$ cat config.mk
export PLATFORM = asap7
export DESIGN_NAME = pio8_edge_irq
export DESIGN_NICKNAME = d
export VERILOG_FILES = /design/src/rtl/pio8_edge_irq_pkg.sv /design/src/rtl/pio_debounce_bit.sv /design/src/rtl/pio8_edge_irq.sv
export SDC_FILE = /design/constraint.sdc
export NUM_CORES = 1
export LEC_CHECK = 0
export ABC_CLOCK_PERIOD_IN_PS = 830
export BUFFER_PORTS_ARGS = -buffer_cell BUFx4_ASAP7_75t_R
export CORE_UTILIZATION = 57
export CORNER = BC
export DETAILED_ROUTE_END_ITERATION = 7
export PLACE_DENSITY = 0.77
export SYNTH_ARGS = -nofsm -noshare
export SYNTH_HDL_FRONTEND = slang
export SYNTH_SLANG_ARGS = --single-unit
$ cat constraint.sdc
# times in ps, capacitances in fF
create_clock -name csi_MCLK_clk -period 830 [get_ports csi_MCLK_clk]
set_input_delay 83 -clock csi_MCLK_clk [delete_from_list [all_inputs] [get_ports csi_MCLK_clk]]
set_output_delay 83 -clock csi_MCLK_clk [all_outputs]
set_load 3 [all_outputs]
$ cat src/rtl/pio8_edge_irq_pkg.sv
// rtl/pio8_edge_irq_pkg.sv - shared constants for the pio8_edge_irq peripheral
// Purpose: register word addresses, identification constants and the default
//          debounce counter width used by the top level and its sub-module.
package pio8_edge_irq_pkg;

    localparam int DEB_W_DEFAULT = 16;

    localparam logic [2:0] ADDR_TYPE    = 3'd0;
    localparam logic [2:0] ADDR_ID      = 3'd1;
    localparam logic [2:0] ADDR_THRESH  = 3'd2;
    localparam logic [2:0] ADDR_LEVEL   = 3'd3;
    localparam logic [2:0] ADDR_EDGE_EN = 3'd4;
    localparam logic [2:0] ADDR_CAPTURE = 3'd5;
    localparam logic [2:0] ADDR_IRQMASK = 3'd6;

    localparam logic [31:0] TYPE_CODE = 32'h00000108;
    localparam logic [31:0] BLOCK_ID  = 32'hEA690001;

endpackage

$ cat src/rtl/pio_debounce_bit.sv
// rtl/pio_debounce_bit.sv - 2-FF synchroniser plus debounce filter for one pin
// Purpose: brings one asynchronous pin into the clock domain and only lets the
//          filtered level follow it after it has differed for a full threshold.
// Ports:
//   i_clk       system clock
//   i_rst       asynchronous active-high reset
//   i_pin       raw asynchronous pin
//   i_thresh_m1 threshold minus one (already clamped so threshold 0 acts as 1)
//   o_filt      debounced level
module pio_debounce_bit #(
    parameter int DEB_W = 16
) (
    input  logic             i_clk,
    input  logic             i_rst,
    input  logic             i_pin,
    input  logic [DEB_W-1:0] i_thresh_m1,
    output logic             o_filt
);

    localparam logic [DEB_W-1:0] ONE = {{(DEB_W-1){1'b0}}, 1'b1};

    logic             r_sync1;
    logic             r_sync2;
    logic             r_filt;
    logic [DEB_W-1:0] r_cnt;

    always_ff @(posedge i_clk or posedge i_rst) begin
        if (i_rst) begin
            r_sync1 <= 1'b0;
            r_sync2 <= 1'b0;
            r_filt  <= 1'b0;
            r_cnt   <= '0;
        end else begin
            r_sync1 <= i_pin;
            r_sync2 <= r_sync1;
            if (r_sync2 == r_filt) begin
                r_cnt <= '0;
            end else if (r_cnt >= i_thresh_m1) begin
                // >= rather than == keeps a lowered threshold from stranding a
                // counter above the new limit, so it can never run away.
                r_filt <= r_sync2;
                r_cnt  <= '0;
            end else begin
                r_cnt <= r_cnt + ONE;
            end
        end
    end

    assign o_filt = r_filt;

endmodule

$ cat src/rtl/pio8_edge_irq.sv
// rtl/pio8_edge_irq.sv - eight-input edge-capture interrupt peripheral
// Purpose: debounces the PIO8 pins, latches enabled rising/falling edges into
//          a write-1-to-clear capture register and drives a level interrupt.
// Ports:
//   csi_MCLK_clk         system clock
//   rsi_MRST_reset       asynchronous active-high reset
//   avs_gpio_*           Avalon-MM slave (3-bit word address, registered read)
//   coe_pin_in           PIO8 pin nets P7..P0, asynchronous
//   ins_irq_irq          level interrupt, active-high
module pio8_edge_irq
    import pio8_edge_irq_pkg::*;
#(
    parameter int             DEB_W     = DEB_W_DEFAULT,
    parameter logic [DEB_W-1:0] DEB_RESET = 16'd1000
) (
    input  logic        csi_MCLK_clk,
    input  logic        rsi_MRST_reset,
    input  logic [31:0] avs_gpio_writedata,
    output logic [31:0] avs_gpio_readdata,
    input  logic [2:0]  avs_gpio_address,
    input  logic [3:0]  avs_gpio_byteenable,
    input  logic        avs_gpio_write,
    input  logic        avs_gpio_read,
    output logic        avs_gpio_waitrequest,
    input  logic [7:0]  coe_pin_in,
    output logic        ins_irq_irq
);

    logic [DEB_W-1:0] r_thresh;
    logic [7:0]       r_rise_en;
    logic [7:0]       r_fall_en;
    logic [7:0]       r_capture;
    logic [7:0]       r_irq_mask;
    logic [7:0]       r_filt_d;
    logic [31:0]      r_readdata;
    logic             r_irq;

    logic [7:0]       w_filt;
    logic [DEB_W-1:0] w_thresh_m1;
    logic [31:0]      w_be_mask;
    logic [7:0]       w_set;
    logic [7:0]       w_clr;
    logic [31:0]      w_rd_mux;
    logic             w_unused;

    // Reads are always registered, so the read strobe itself carries no state.
    assign w_unused = &{1'b0, avs_gpio_read, avs_gpio_writedata[31:16]};

    // Threshold 0 is treated as 1 so filt still lags sync by one cycle.
    assign w_thresh_m1 = (r_thresh == '0) ? '0 : r_thresh - {{(DEB_W-1){1'b0}}, 1'b1};

    for (genvar i = 0; i < 8; i++) begin : g_deb
        pio_debounce_bit #(.DEB_W(DEB_W)) u_deb (
            .i_clk       (csi_MCLK_clk),
            .i_rst       (rsi_MRST_reset),
            .i_pin       (coe_pin_in[i]),
            .i_thresh_m1 (w_thresh_m1),
            .o_filt      (w_filt[i])
        );
    end

    assign w_be_mask = {{8{avs_gpio_byteenable[3]}}, {8{avs_gpio_byteenable[2]}},
                        {8{avs_gpio_byteenable[1]}}, {8{avs_gpio_byteenable[0]}}};

    assign w_set = (w_filt & ~r_filt_d & r_rise_en) | (~w_filt & r_filt_d & r_fall_en);
    assign w_clr = (avs_gpio_write && avs_gpio_address == ADDR_CAPTURE && avs_gpio_byteenable[0])
                   ? avs_gpio_writedata[7:0] : 8'h00;

    always_comb begin
        w_rd_mux = '0;
        case (avs_gpio_address)
            ADDR_TYPE:    w_rd_mux = TYPE_CODE;
            ADDR_ID:      w_rd_mux = BLOCK_ID;
            ADDR_THRESH:  w_rd_mux = 32'(r_thresh);
            ADDR_LEVEL:   w_rd_mux = {24'h0, w_filt};
            ADDR_EDGE_EN: w_rd_mux = {16'h0, r_fall_en, r_rise_en};
            ADDR_CAPTURE: w_rd_mux = {24'h0, r_capture};
            ADDR_IRQMASK: w_rd_mux = {24'h0, r_irq_mask};
            default:      w_rd_mux = '0;
        endcase
    end

    always_ff @(posedge csi_MCLK_clk or posedge rsi_MRST_reset) begin
        if (rsi_MRST_reset) begin
            r_thresh   <= DEB_RESET;
            r_rise_en  <= '0;
            r_fall_en  <= '0;
            r_capture  <= '0;
            r_irq_mask <= '0;
            r_filt_d   <= '0;
            r_readdata <= '0;
            r_irq      <= 1'b0;
        end else begin
            r_readdata <= w_rd_mux;
            r_filt_d   <= w_filt;
            // Set is OR-ed in after the clear so a coincident edge is never lost.
            r_capture  <= (r_capture & ~w_clr) | w_set;
            r_irq      <= |(r_capture & r_irq_mask);
            if (avs_gpio_write) begin
                case (avs_gpio_address)
                    ADDR_THRESH: r_thresh <= (r_thresh & ~w_be_mask[DEB_W-1:0])
                                           | (avs_gpio_writedata[DEB_W-1:0] & w_be_mask[DEB_W-1:0]);
                    ADDR_EDGE_EN: begin
                        if (avs_gpio_byteenable[0]) r_rise_en <= avs_gpio_writedata[7:0];
                        if (avs_gpio_byteenable[1]) r_fall_en <= avs_gpio_writedata[15:8];
                    end
                    ADDR_IRQMASK: if (avs_gpio_byteenable[0]) r_irq_mask <= avs_gpio_writedata[7:0];
                    default: ;
                endcase
            end
        end
    end

    assign avs_gpio_readdata    = r_readdata;
    assign avs_gpio_waitrequest = 1'b0;
    assign ins_irq_irq          = r_irq;

endmodule

==> flow_metrics.py, run 1 <==
metrics = {
    "cts": {
        "cts_tree": "built",
        "cts.clk_slew.worst_paths_ps": 12,
        "clkSinkCount": 226,
        "clockBufferDepth": 3,
        "cts_resized": 0,
        "ctsHtreeMaxLevel": 1,
        "cts_setup_buffers": 0,
        "clockRootBuffer": "BUFx4",
        "insertion_delay_ps": 77,
        "cts_hold_buf": 0,
        "cts_made_buffers": 28,
    },
    "detailed_routing": {
        "m3_length_um": 2372,
        "drt_iter0_markers": 403,
        "post_drt_via_cell_ratio": 7.977,
        "vias": 16070,
        "top_layer": "M5",
        "drt-m2-wl_um": 1712,
        "drc_errors": 0,
        "dr_wl_m4_um": 526,
        "wl_per_cell_um": 2.342,
        "drt-total-wl_um": 4716,
        "firstDrtPassIters": 4,
        "drtAntennaViolNets": 0,
    },
    "placement": {
        "place_area_um2": 238.8,
        "place_inst": 1961,
        "dp_hpwl_um": 3451,
        "gp_congestion": 0.5957,
        "portBuffers": 57,
    },
    "global_routing": {
        "track_usage_pct": 11.52,
        "gr-total-overflow": 0,
        "grt_pass1_vias": 14020,
        "grt_pass1_wl_um": 7290,
        "grt_max_degree": 90,
    },
    "pwr": {
        "leakage_nw": 130.9,
        "worst_ir_drop_vdd_v": 0.001604,
        "finalPower_w": 0.001072,
        "power_per_cell_area_nw_per_um2": 4326,
    },
    "logic_synthesis": {
        "yosysUniqueCellTypes": 44,
        "synth_area_um2": 228.1,
        "syn_inst": 1650,
        "async_flop_share_pct": 100.0,
        "synth_warnings": 1,
        "ys_seq_area_share_pct": 37.56,
        "synth_top_flop_cell": "DFFASRHQNx1",
        "syn_avg_cell_area_um2": 0.1382,
        "ys_ff_latch": 226,
    },
    "finish": {
        "antenna_cells": 0,
        "design_area_um2": 247.8,
        "num-fill-cells": 2063,
        "drive_gt1_share_pct": 28.53,
        "layout_common_cells": "DFFASRHQNx1 (226), TIEHIx1 (226), NAND2x1 (191)",
        "final_cells": 2014,
        "fin_nets": 1897,
        "syn_to_final_growth_pct": 8.630,
    },
    "critical_path": {
        "critPathArrivalTime_ps": 667,
        "start_kind": "register",
        "end_kind": "register",
        "worstPathCellList": "AND4x1, BUFx3, AND4x1, AOI211x1, MAJx2, MAJx2, MAJx2, OA21x2, AND3x1, AND3x1",
        "critical_path_class": "register to register",
        "max_stage_delay_ps": 136,
        "path_common_cell": "MAJx2",
        "required_ps": 891,
        "cp_slowest_cell": "AOI211x1",
        "cp_max_fo": 33,
    },
    "floorplan": {
        "die-area_um2": 484.1,
        "io_pins": 85,
        "row_count": 73,
        "coreArea_um2": 392.7,
        "initial_utilization_pct": 58.07,
        "die_x_um": 22.00,
        "die_h_um": 22.00,
    },
    "timing": {
        "worst_slew_pin_slew_ps": 295.2,
        "slew_violations": 0,
        "setup_viol": 0,
        "max_slew_margin_pct": 7.744,
        "fin_crit_sh_pct": 73.04,
        "fin_crit_ps": 606.2,
        "hold_viol_final": 0,
        "tns_ps": 0,
        "fin_worst_skew_ps": 7.096,
        "fmax_mhz": 1650,
        "grt_setup_unrepaired": "false",
    },
    "min_path": {
        "min_path_type": "primary input to register",
    },
    "flow_run": {
        "cap_violations": 0,
    },
    "run_status": {
        "status": "complete, no violations",
    },
}
metrics by stage:
| step | utilization, % | hold slack, ps | setup WS, ps |
|---|---|---|---|
| floorplan | - | 30.83 | 156.8 |
| global placement | 60.80 | 31.10 | 237.8 |
| detailed placement | 60.80 | 31.12 | 235.2 |
| CTS | 63.00 | 4.765 | 231.1 |
| global route | 63.08 | 2.179 | 207.6 |
| finish | 63.08 | 8.828 | 223.8 |
power breakdown:
| group | internal [W] | total [W] | switching [W] |
|---|---|---|---|
| combinational | 0.000142 | 0.000285 | 0.000143 |
| sequential | 0.000311 | 0.000368 | 0.0000574 |
| clock | 0.000265 | 0.000418 | 0.000153 |
| total | 0.000718 | 0.00107 | 0.000353 |
cell families (layout without fill, tap and decap cells):
family                     after synthesis  after routing  synth area share (%)
AOI/OAI and AO/OA                      382            382                 20.49
xor gates and xnor gates               104            104                 7.320
adders and majority gates               30             30                 1.726
buffers and inverters                  256            242                 6.821
DFF                                    226            226                 37.56
other                                    2            234               0.03836
and+or+nand+nor                        650            650                 26.04
metal layers:
layer  global-route usage [%]  vias to the layer above
M7                          0                        -
M6                          0                        0
M5                      1.799                        0
M4                      1.949                      106
M3                      23.78                     1057
M2                      28.67                     9030
M1                          -                     5873
cells in the mapped netlist, types with 8 or more instances:
library cell  count  area [um^2]
AND2x2           60        5.249
AND3x1          130        11.37
AND4x1           12        1.225
AND5x1            9        1.050
AO211x2           8        1.866
AO21x1           80        6.998
AO221x1          19        2.770
AO22x1           17        2.231
AO32x1           18        2.100
AOI211x1         13        2.274
AOI21x1          21        2.449
BUFx2           113        8.238
DFFASRHQNx1     226        85.67
INVx1           128        5.599
MAJx2            30        3.937
NAND2x1         191        16.71
NAND3x1          15        2.406
NOR2x1           44        3.849
OA211x2          33        3.849
OA21x2           78        7.961
OA22x2           20        2.916
OAI21x1          27        3.149
OAI22x1          24        3.499
OR2x2            61        5.336
OR3x1            87        7.611
OR4x1            19        1.939
OR5x1             9        1.050
XNOR2x2          53        8.500
XOR2x2           50        8.019
final cells by class:
cell class | instances | area, um^2 | area share (%)
clock buffer | 50 | 8.500 | 3.431
clock inverter | 2 | 0.1604 | 0.06473
inverter | 128 | 5.628 | 2.272
multi-input combinational | 1166 | 126.8 | 51.16
sequential | 226 | 85.67 | 34.58
tap | 146 | 4.257 | 1.718
tie | 234 | 10.24 | 4.131
timing repair buffer | 62 | 6.546 | 2.642
path summary, 6_finish.rpt:
check                           slack [ps]  depth (start not counted)                              from                                end
worst max-delay path                   224                         10           r_thresh[3]$_DFFE_PP1P_  g_deb[1].u_deb.r_cnt[3]$_DFF_PP0_
worst min-delay path                     9                          1                     coe_pin_in[4]   g_deb[4].u_deb.r_sync1$_DFF_PP0_
worst max register to register         224                         10           r_thresh[3]$_DFFE_PP1P_  g_deb[1].u_deb.r_cnt[3]$_DFF_PP0_
worst min register to register          30                          1  g_deb[3].u_deb.r_sync1$_DFF_PP0_   g_deb[3].u_deb.r_sync2$_DFF_PP0_
max in group asynchronous              637                          4                    rsi_MRST_reset  g_deb[4].u_deb.r_cnt[1]$_DFF_PP0_
min in group asynchronous               20                          2                    rsi_MRST_reset           r_thresh[14]$_DFFE_PP0P_
sequential cells by signal, indices dropped and copies added, names as in the netlist:
signal	count
r_irq_mask	8
g_deb.u_deb.r_sync2	8
r_capture	8
r_filt_d	8
g_deb.u_deb.r_sync1	8
r_fall_en	8
r_rise_en	8
r_thresh	16
g_deb.u_deb.r_cnt	128
avs_gpio_readdata	17
g_deb.u_deb.o_filt	8
ins_irq_irq	1
worst max-delay path: cells and delay by family (launching register included):
| family | cells | cell delay [ps] |
|---|---|---|
| AOI/OAI and AO/OA | 2 | 155 |
| adders and majority gates | 3 | 78 |
| buffers and inverters | 1 | 27 |
| DFF | 1 | 100 |
| and+or+nand+nor | 4 | 207 |
Note: power is estimated with default switching activity, not from simulation.
==> run 2: changes to the inputs <==
--- a/config.mk
+++ b/config.mk
@@ -5,12 +5,12 @@
 export SDC_FILE = /design/constraint.sdc
 export NUM_CORES = 1
 export LEC_CHECK = 0
-export ABC_CLOCK_PERIOD_IN_PS = 830
+export ABC_CLOCK_PERIOD_IN_PS = 520
 export BUFFER_PORTS_ARGS = -buffer_cell BUFx4_ASAP7_75t_R
-export CORE_UTILIZATION = 57
+export CORE_UTILIZATION = 56
 export CORNER = BC
 export DETAILED_ROUTE_END_ITERATION = 7
-export PLACE_DENSITY = 0.77
+export PLACE_DENSITY = 0.79
 export SYNTH_ARGS = -nofsm -noshare
 export SYNTH_HDL_FRONTEND = slang
 export SYNTH_SLANG_ARGS = --single-unit
==> constraint.sdc (replaced) <==
# times in ps, capacitances in fF
create_clock -name csi_MCLK_clk -period 520 [get_ports csi_MCLK_clk]
set_input_delay 52 -clock csi_MCLK_clk [delete_from_list [all_inputs] [get_ports csi_MCLK_clk]]
set_output_delay 52 -clock csi_MCLK_clk [all_outputs]
set_load 3 [all_outputs]
==> flow_metrics.py, run 2 (synthesis results as in run 1) <==
metrics = {
    "timing": {
        "tns_ps": 0,
        "fin_crit_ps": 447.8,
        "worst_slew_pin_slew_ps": 224.2,
        "slew_violations": 0,
        "fmax_mhz": 2233,
        "fin_ws_ps": 72.16,
        "setup_viol": 0,
        "max_slew_margin_pct": 29.94,
        "fin_worst_skew_ps": 6.882,
        "grt_setup_unrepaired": "false",
        "fin_crit_sh_pct": 86.12,
        "hold_viol_final": 0,
    },
    "critical_path": {
        "max_stage_delay_ps": 67,
        "path_common_cell": "AND4x1",
        "cp_max_fo": 42,
        "end_kind": "register",
        "worstPathCellList": "AND4x1, AND4x1, BUFx6f, AOI21x1, OA22x2, AO32x1, OA31x2, OR5x1, AND3x1, AND2x2",
        "critical_path_class": "register to register",
        "critPathTopFamily": "simple AND/OR/NAND/NOR gates",
        "critPathArrivalTime_ps": 518,
        "start_kind": "register",
        "required_ps": 591,
        "critical_path_buf_inv_count": 1,
        "cp_slowest_cell": "AND4x1",
    },
    "cts": {
        "cts.clk_slew.worst_paths_ps": 11,
        "insertion_delay_ps": 78,
        "clkSinkCount": 226,
        "ctsHtreeMaxLevel": 1,
        "cts_made_buffers": 28,
        "clockBufferDepth": 3,
        "clockRootBuffer": "BUFx4",
        "cts_tree": "built",
    },
    "min_path": {
        "min_path_type": "primary input to register",
    },
    "floorplan": {
        "die_x_um": 22.18,
        "die-area_um2": 492.0,
        "io_pins": 85,
        "initial_utilization_pct": 56.67,
        "row_count": 74,
        "coreArea_um2": 402.4,
        "die_h_um": 22.18,
    },
    "finish": {
        "regMostFlops": "g_deb.u_deb.r_cnt",
        "design_area_um2": 250.5,
        "num-fill-cells": 2027,
        "largest_reg_flops": 128,
        "syn_to_final_growth_pct": 9.851,
        "antenna_cells": 0,
        "fin_nets": 1953,
        "final_cells": 2067,
        "layout_common_cells": "DFFASRHQNx1 (226), TIEHIx1 (226), NAND2x1 (191)",
        "final_util_pct": 62.26,
        "seqCellArea_um2": 85.67,
        "drive_gt1_share_pct": 30.43,
        "multi_input_area_um2": 126.8,
    },
    "pwr": {
        "power_per_cell_area_nw_per_um2": 6557,
        "leakage_nw": 132.4,
        "worst_ir_drop_vdd_v": 0.003408,
    },
    "detailed_routing": {
        "drc_errors": 0,
        "drt_iter0_markers": 378,
        "m3_length_um": 2357,
        "drtAntennaViolNets": 0,
        "wl_per_cell_um": 2.244,
        "vias": 16320,
        "dr_wl_m4_um": 520,
        "post_drt_via_cell_ratio": 7.895,
        "drt-total-wl_um": 4639,
        "firstDrtPassIters": 4,
        "drt-m2-wl_um": 1660,
    },
    "run_status": {
        "status": "complete, no violations",
    },
    "global_routing": {
        "gr-total-overflow": 0,
        "grt_max_degree": 104,
        "grt_pass1_vias": 14250,
        "track_usage_pct": 11.18,
        "grt_pass1_wl_um": 7201,
    },
    "placement": {
        "place_ws_ps": 82.57,
        "place_area_um2": 240.3,
        "place_inst": 1979,
        "portBuffers": 57,
        "gp_congestion": 0.5844,
        "dp_hpwl_um": 3376,
    },
    "flow_run": {
        "cap_violations": 0,
    },
}
run 2: layout make-up:
| cell class | instances | area share [%] |
|---|---|---|
| timing repair buffer | 118 | 4.260 |
| tie | 234 | 4.085 |
| clock inverter | 2 | 0.06983 |
| clock buffer | 45 | 2.822 |
| inverter | 128 | 2.252 |
| tap | 148 | 1.723 |
| sequential | 226 | 34.19 |
| multi-input combinational | 1166 | 50.59 |
run 2: metrics by stage:
| step | hold WS (ps) | power [W] |
|---|---|---|
| floorplan | 30.83 | 0.0009922 |
| global placement | 30.97 | 0.001046 |
| detailed placement | 31.16 | 0.001052 |
| CTS | 0.2719 | 0.001642 |
| global route | 0.5008 | 0.001689 |
| finish | 5.908 | 0.001643 |
run 2: final timing paths:
path                                                        from                                 end  slack [ps]  cells after the start
worst max-delay path                     r_thresh[1]$_DFFE_PP0P_  g_deb[1].u_deb.r_cnt[14]$_DFF_PP0_          72                     10
worst min-delay path                               coe_pin_in[2]    g_deb[2].u_deb.r_sync1$_DFF_PP0_           6                      3
worst max register to register           r_thresh[1]$_DFFE_PP0P_  g_deb[1].u_deb.r_cnt[14]$_DFF_PP0_          72                     10
worst min register to register  g_deb[2].u_deb.r_sync1$_DFF_PP0_    g_deb[2].u_deb.r_sync2$_DFF_PP0_          31                      1
max in group asynchronous                         rsi_MRST_reset   g_deb[6].u_deb.r_cnt[7]$_DFF_PP0_         363                      3
min in group asynchronous                         rsi_MRST_reset    g_deb[1].u_deb.r_sync1$_DFF_PP0_           6                      2
run 2: power breakdown:
part           internal (W)  leakage (nW)  switching (W)
clock              0.000348          6.20       0.000240
combinational      0.000236           102       0.000267
sequential         0.000496          24.4      0.0000557
total               0.00108           132       0.000563
run 2: what timing repair did:
item	CTS	global route
hold buffers	35	6
resized for setup	0	0
setup buffers	0	0
endpoints found under the hold margin	51	7
run 2: metal layers:
layer	vias to the layer above	track usage [%]	share of wire (%)
M1	5981	-	-
M2	9219	27.17	36
M3	1024	23.44	51
M4	94	1.948	11
M5	0	1.983	2.2
M6	0	0	0
M7	-	0	0
run 2: worst reg2reg max path: stages (launching register included):
cell         delay [ps]
DFFASRHQNx1          65
AND4x1               68
AND4x1               50
BUFx6f               25
AOI21x1              43
OA22x2               29
AO32x1               21
OA31x2               21
OR5x1                37
AND3x1               47
AND2x2               34
==> run 3: changes to the inputs <==
--- a/config.mk
+++ b/config.mk
@@ -7,6 +7,7 @@
 export LEC_CHECK = 0
 export ABC_CLOCK_PERIOD_IN_PS = 520
 export BUFFER_PORTS_ARGS = -buffer_cell BUFx4_ASAP7_75t_R
+export CORE_MARGIN = 0.75
 export CORE_UTILIZATION = 56
 export CORNER = BC
 export DETAILED_ROUTE_END_ITERATION = 7
==> flow_metrics.py, run 3 (synthesis results as in run 1) <==
metrics = {
    "run_status": {
        "status": "complete, but fails checks",
        "violations": "negative hold slack",
    },
    "timing": {
        "fin_worst_skew_ps": 6.258,
        "fmax_mhz": 2314,
        "fin_crit_sh_pct": 83.11,
        "worst_slew_pin_slew_ps": 248.3,
        "tns_ps": 0,
        "max_slew_margin_pct": 22.40,
        "hold_viol_final": 1,
        "grt_setup_unrepaired": "false",
        "fin_crit_ps": 432.2,
        "slew_violations": 0,
        "whs_ps": -1.834,
        "setup_viol": 0,
    },
    "detailed_routing": {
        "firstDrtPassIters": 4,
        "vias": 16470,
        "post_drt_via_cell_ratio": 7.939,
        "drt-total-wl_um": 4647,
        "drtAntennaViolNets": 0,
        "drt_iter0_markers": 507,
        "wl_per_cell_um": 2.240,
        "drc_errors": 0,
    },
    "finish": {
        "multi_input_area_um2": 126.8,
        "layout_common_cells": "DFFASRHQNx1 (226), TIEHIx1 (226), NAND2x1 (191)",
        "antenna_cells": 0,
        "drive_gt1_share_pct": 30.72,
        "largest_reg_flops": 128,
        "syn_to_final_growth_pct": 10.61,
        "fin_nets": 1957,
        "regMostFlops": "g_deb.u_deb.r_cnt",
        "design_area_um2": 252.3,
        "seqCellArea_um2": 85.67,
        "num-fill-cells": 2018,
    },
    "floorplan": {
        "coreArea_um2": 402.4,
        "io_pins": 85,
        "row_count": 74,
        "initial_utilization_pct": 56.67,
        "die_h_um": 21.68,
        "die-area_um2": 470.1,
        "die_x_um": 21.68,
    },
    "cts": {
        "clockBufferDepth": 3,
        "cts_made_buffers": 28,
        "cts.clk_slew.worst_paths_ps": 12,
        "insertion_delay_ps": 77,
        "ctsHtreeMaxLevel": 1,
        "clkSinkCount": 226,
        "cts_tree": "built",
        "cts_resized": 0,
        "clockRootBuffer": "BUFx4",
    },
    "critical_path": {
        "r2r-end": "g_deb[1].u_deb.r_cnt[3]$_DFF_PP0_",
        "cp_max_fo": 22,
        "end_kind": "register",
        "critical_path_class": "register to register",
        "cp_slowest_cell": "AND3x1",
        "r2r-start": "r_thresh[2]$_DFFE_PP0P_",
        "max_stage_delay_ps": 56,
        "regToRegSetupSlack_ps": 88,
        "required_ps": 581,
        "critPathArrivalTime_ps": 493,
        "worstPathCellList": "BUFx3, AND4x1, BUFx6f, AND2x4, NAND2x1, AND2x2, MAJx2, MAJx2, OA21x2, AND3x1, AND3x1",
        "worstRegToRegCells": 11,
        "start_kind": "register",
    },
    "placement": {
        "place_area_um2": 240.7,
        "portBuffers": 57,
        "dp_hpwl_um": 3383,
        "gp_congestion": 0.5911,
    },
    "pwr": {
        "power_per_cell_area_nw_per_um2": 6831,
        "leakage_nw": 134.2,
        "worst_ir_drop_vdd_v": 0.002499,
    },
    "global_routing": {
        "grt_max_degree": 96,
        "grt_pass1_vias": 14560,
        "track_usage_pct": 11.65,
        "gr-total-overflow": 0,
        "grt_pass1_wl_um": 7366,
    },
    "flow_run": {
        "cap_violations": 0,
    },
    "min_path": {
        "min_path_type": "primary input to asynchronous set/reset pin",
    },
}
## run 3: changes by cell type in the layout (fill, tap and decap cells not counted), sizes merged
cell | before | now
BUF | 163 | 172
INV | 130 | 129
## run 3: layout make-up
type / count / area share, %
Clock buffer: 50 / 3.329
Sequential cell: 226 / 33.96
Clock inverter: 1 / 0.02890
Tie cell: 234 / 4.057
Inverter: 128 / 2.237
Timing Repair Buffer: 122 / 4.433
Tap cell: 148 / 1.711
Multi-Input combinational cell: 1166 / 50.25
## run 3: per-stage QoR
step	util, %	power [W]	worst slack [ps]	cells	hold WS [ps]
after floorplan	-	0.0009922	169.3	1882	30.83
after CTS	62.65	0.001721	94.71	2073	1.431
after detailed placement	59.82	0.001054	101.7	1982	31.05
after global placement	59.82	0.001047	104.7	1982	31.25
final	62.69	0.001723	87.83	2075	-1.834
after global routing	62.69	0.001772	80.91	2075	1.517
## run 3: how the worst max path moves through the flow
stage | start | end | slack (ps)
floorplan | rsi_MRST_reset | r_thresh[3]$_DFFE_PP1P_ | 169
global placement | r_thresh[2]$_DFFE_PP0P_ | g_deb[1].u_deb.r_cnt[3]$_DFF_PP0_ | 105
detailed placement | r_thresh[2]$_DFFE_PP0P_ | g_deb[1].u_deb.r_cnt[2]$_DFF_PP0_ | 102
CTS | r_thresh[2]$_DFFE_PP0P_ | g_deb[1].u_deb.r_cnt[13]$_DFF_PP0_ | 95
global route | r_thresh[2]$_DFFE_PP0P_ | g_deb[1].u_deb.r_cnt[13]$_DFF_PP0_ | 81
finish | r_thresh[2]$_DFFE_PP0P_ | g_deb[1].u_deb.r_cnt[3]$_DFF_PP0_ | 88
## run 3: metal layers
metal,up-vias,wire length [um],track usage [%]
M1,5993,-,-
M2,9217,1620,28.44
M3,1154,2374,24.23
M4,109,540,2.224
M5,0,113,1.961
M6,0,0,0
M7,-,0,0
## run 3: timing repair
action | 4_1_cts | 5_1_grt
hold endpoints to repair | 53 | 2
setup buffers | 0 | 0
endpoints found under the setup margin | 0 | 0
hold buffers | 40 | 2
## run 3: power breakdown
| group | switching [W] | internal, W | total [W] | leakage [nW] |
|---|---|---|---|---|
| logic | 0.000270 | 0.000237 | 0.000507 | 102 |
| registers | 0.0000526 | 0.000496 | 0.000549 | 24.4 |
| clock network | 0.000247 | 0.000420 | 0.000667 | 7.43 |
| total | 0.000570 | 0.00115 | 0.00172 | 134 |
## run 3: critical path, delay by kind of cell (launching register included)
kind	cells	cell delay [ps]
compound gates	1	18
fa+ha+maj	2	44
buf+inv	2	54
flops	1	54
simple gates	6	232
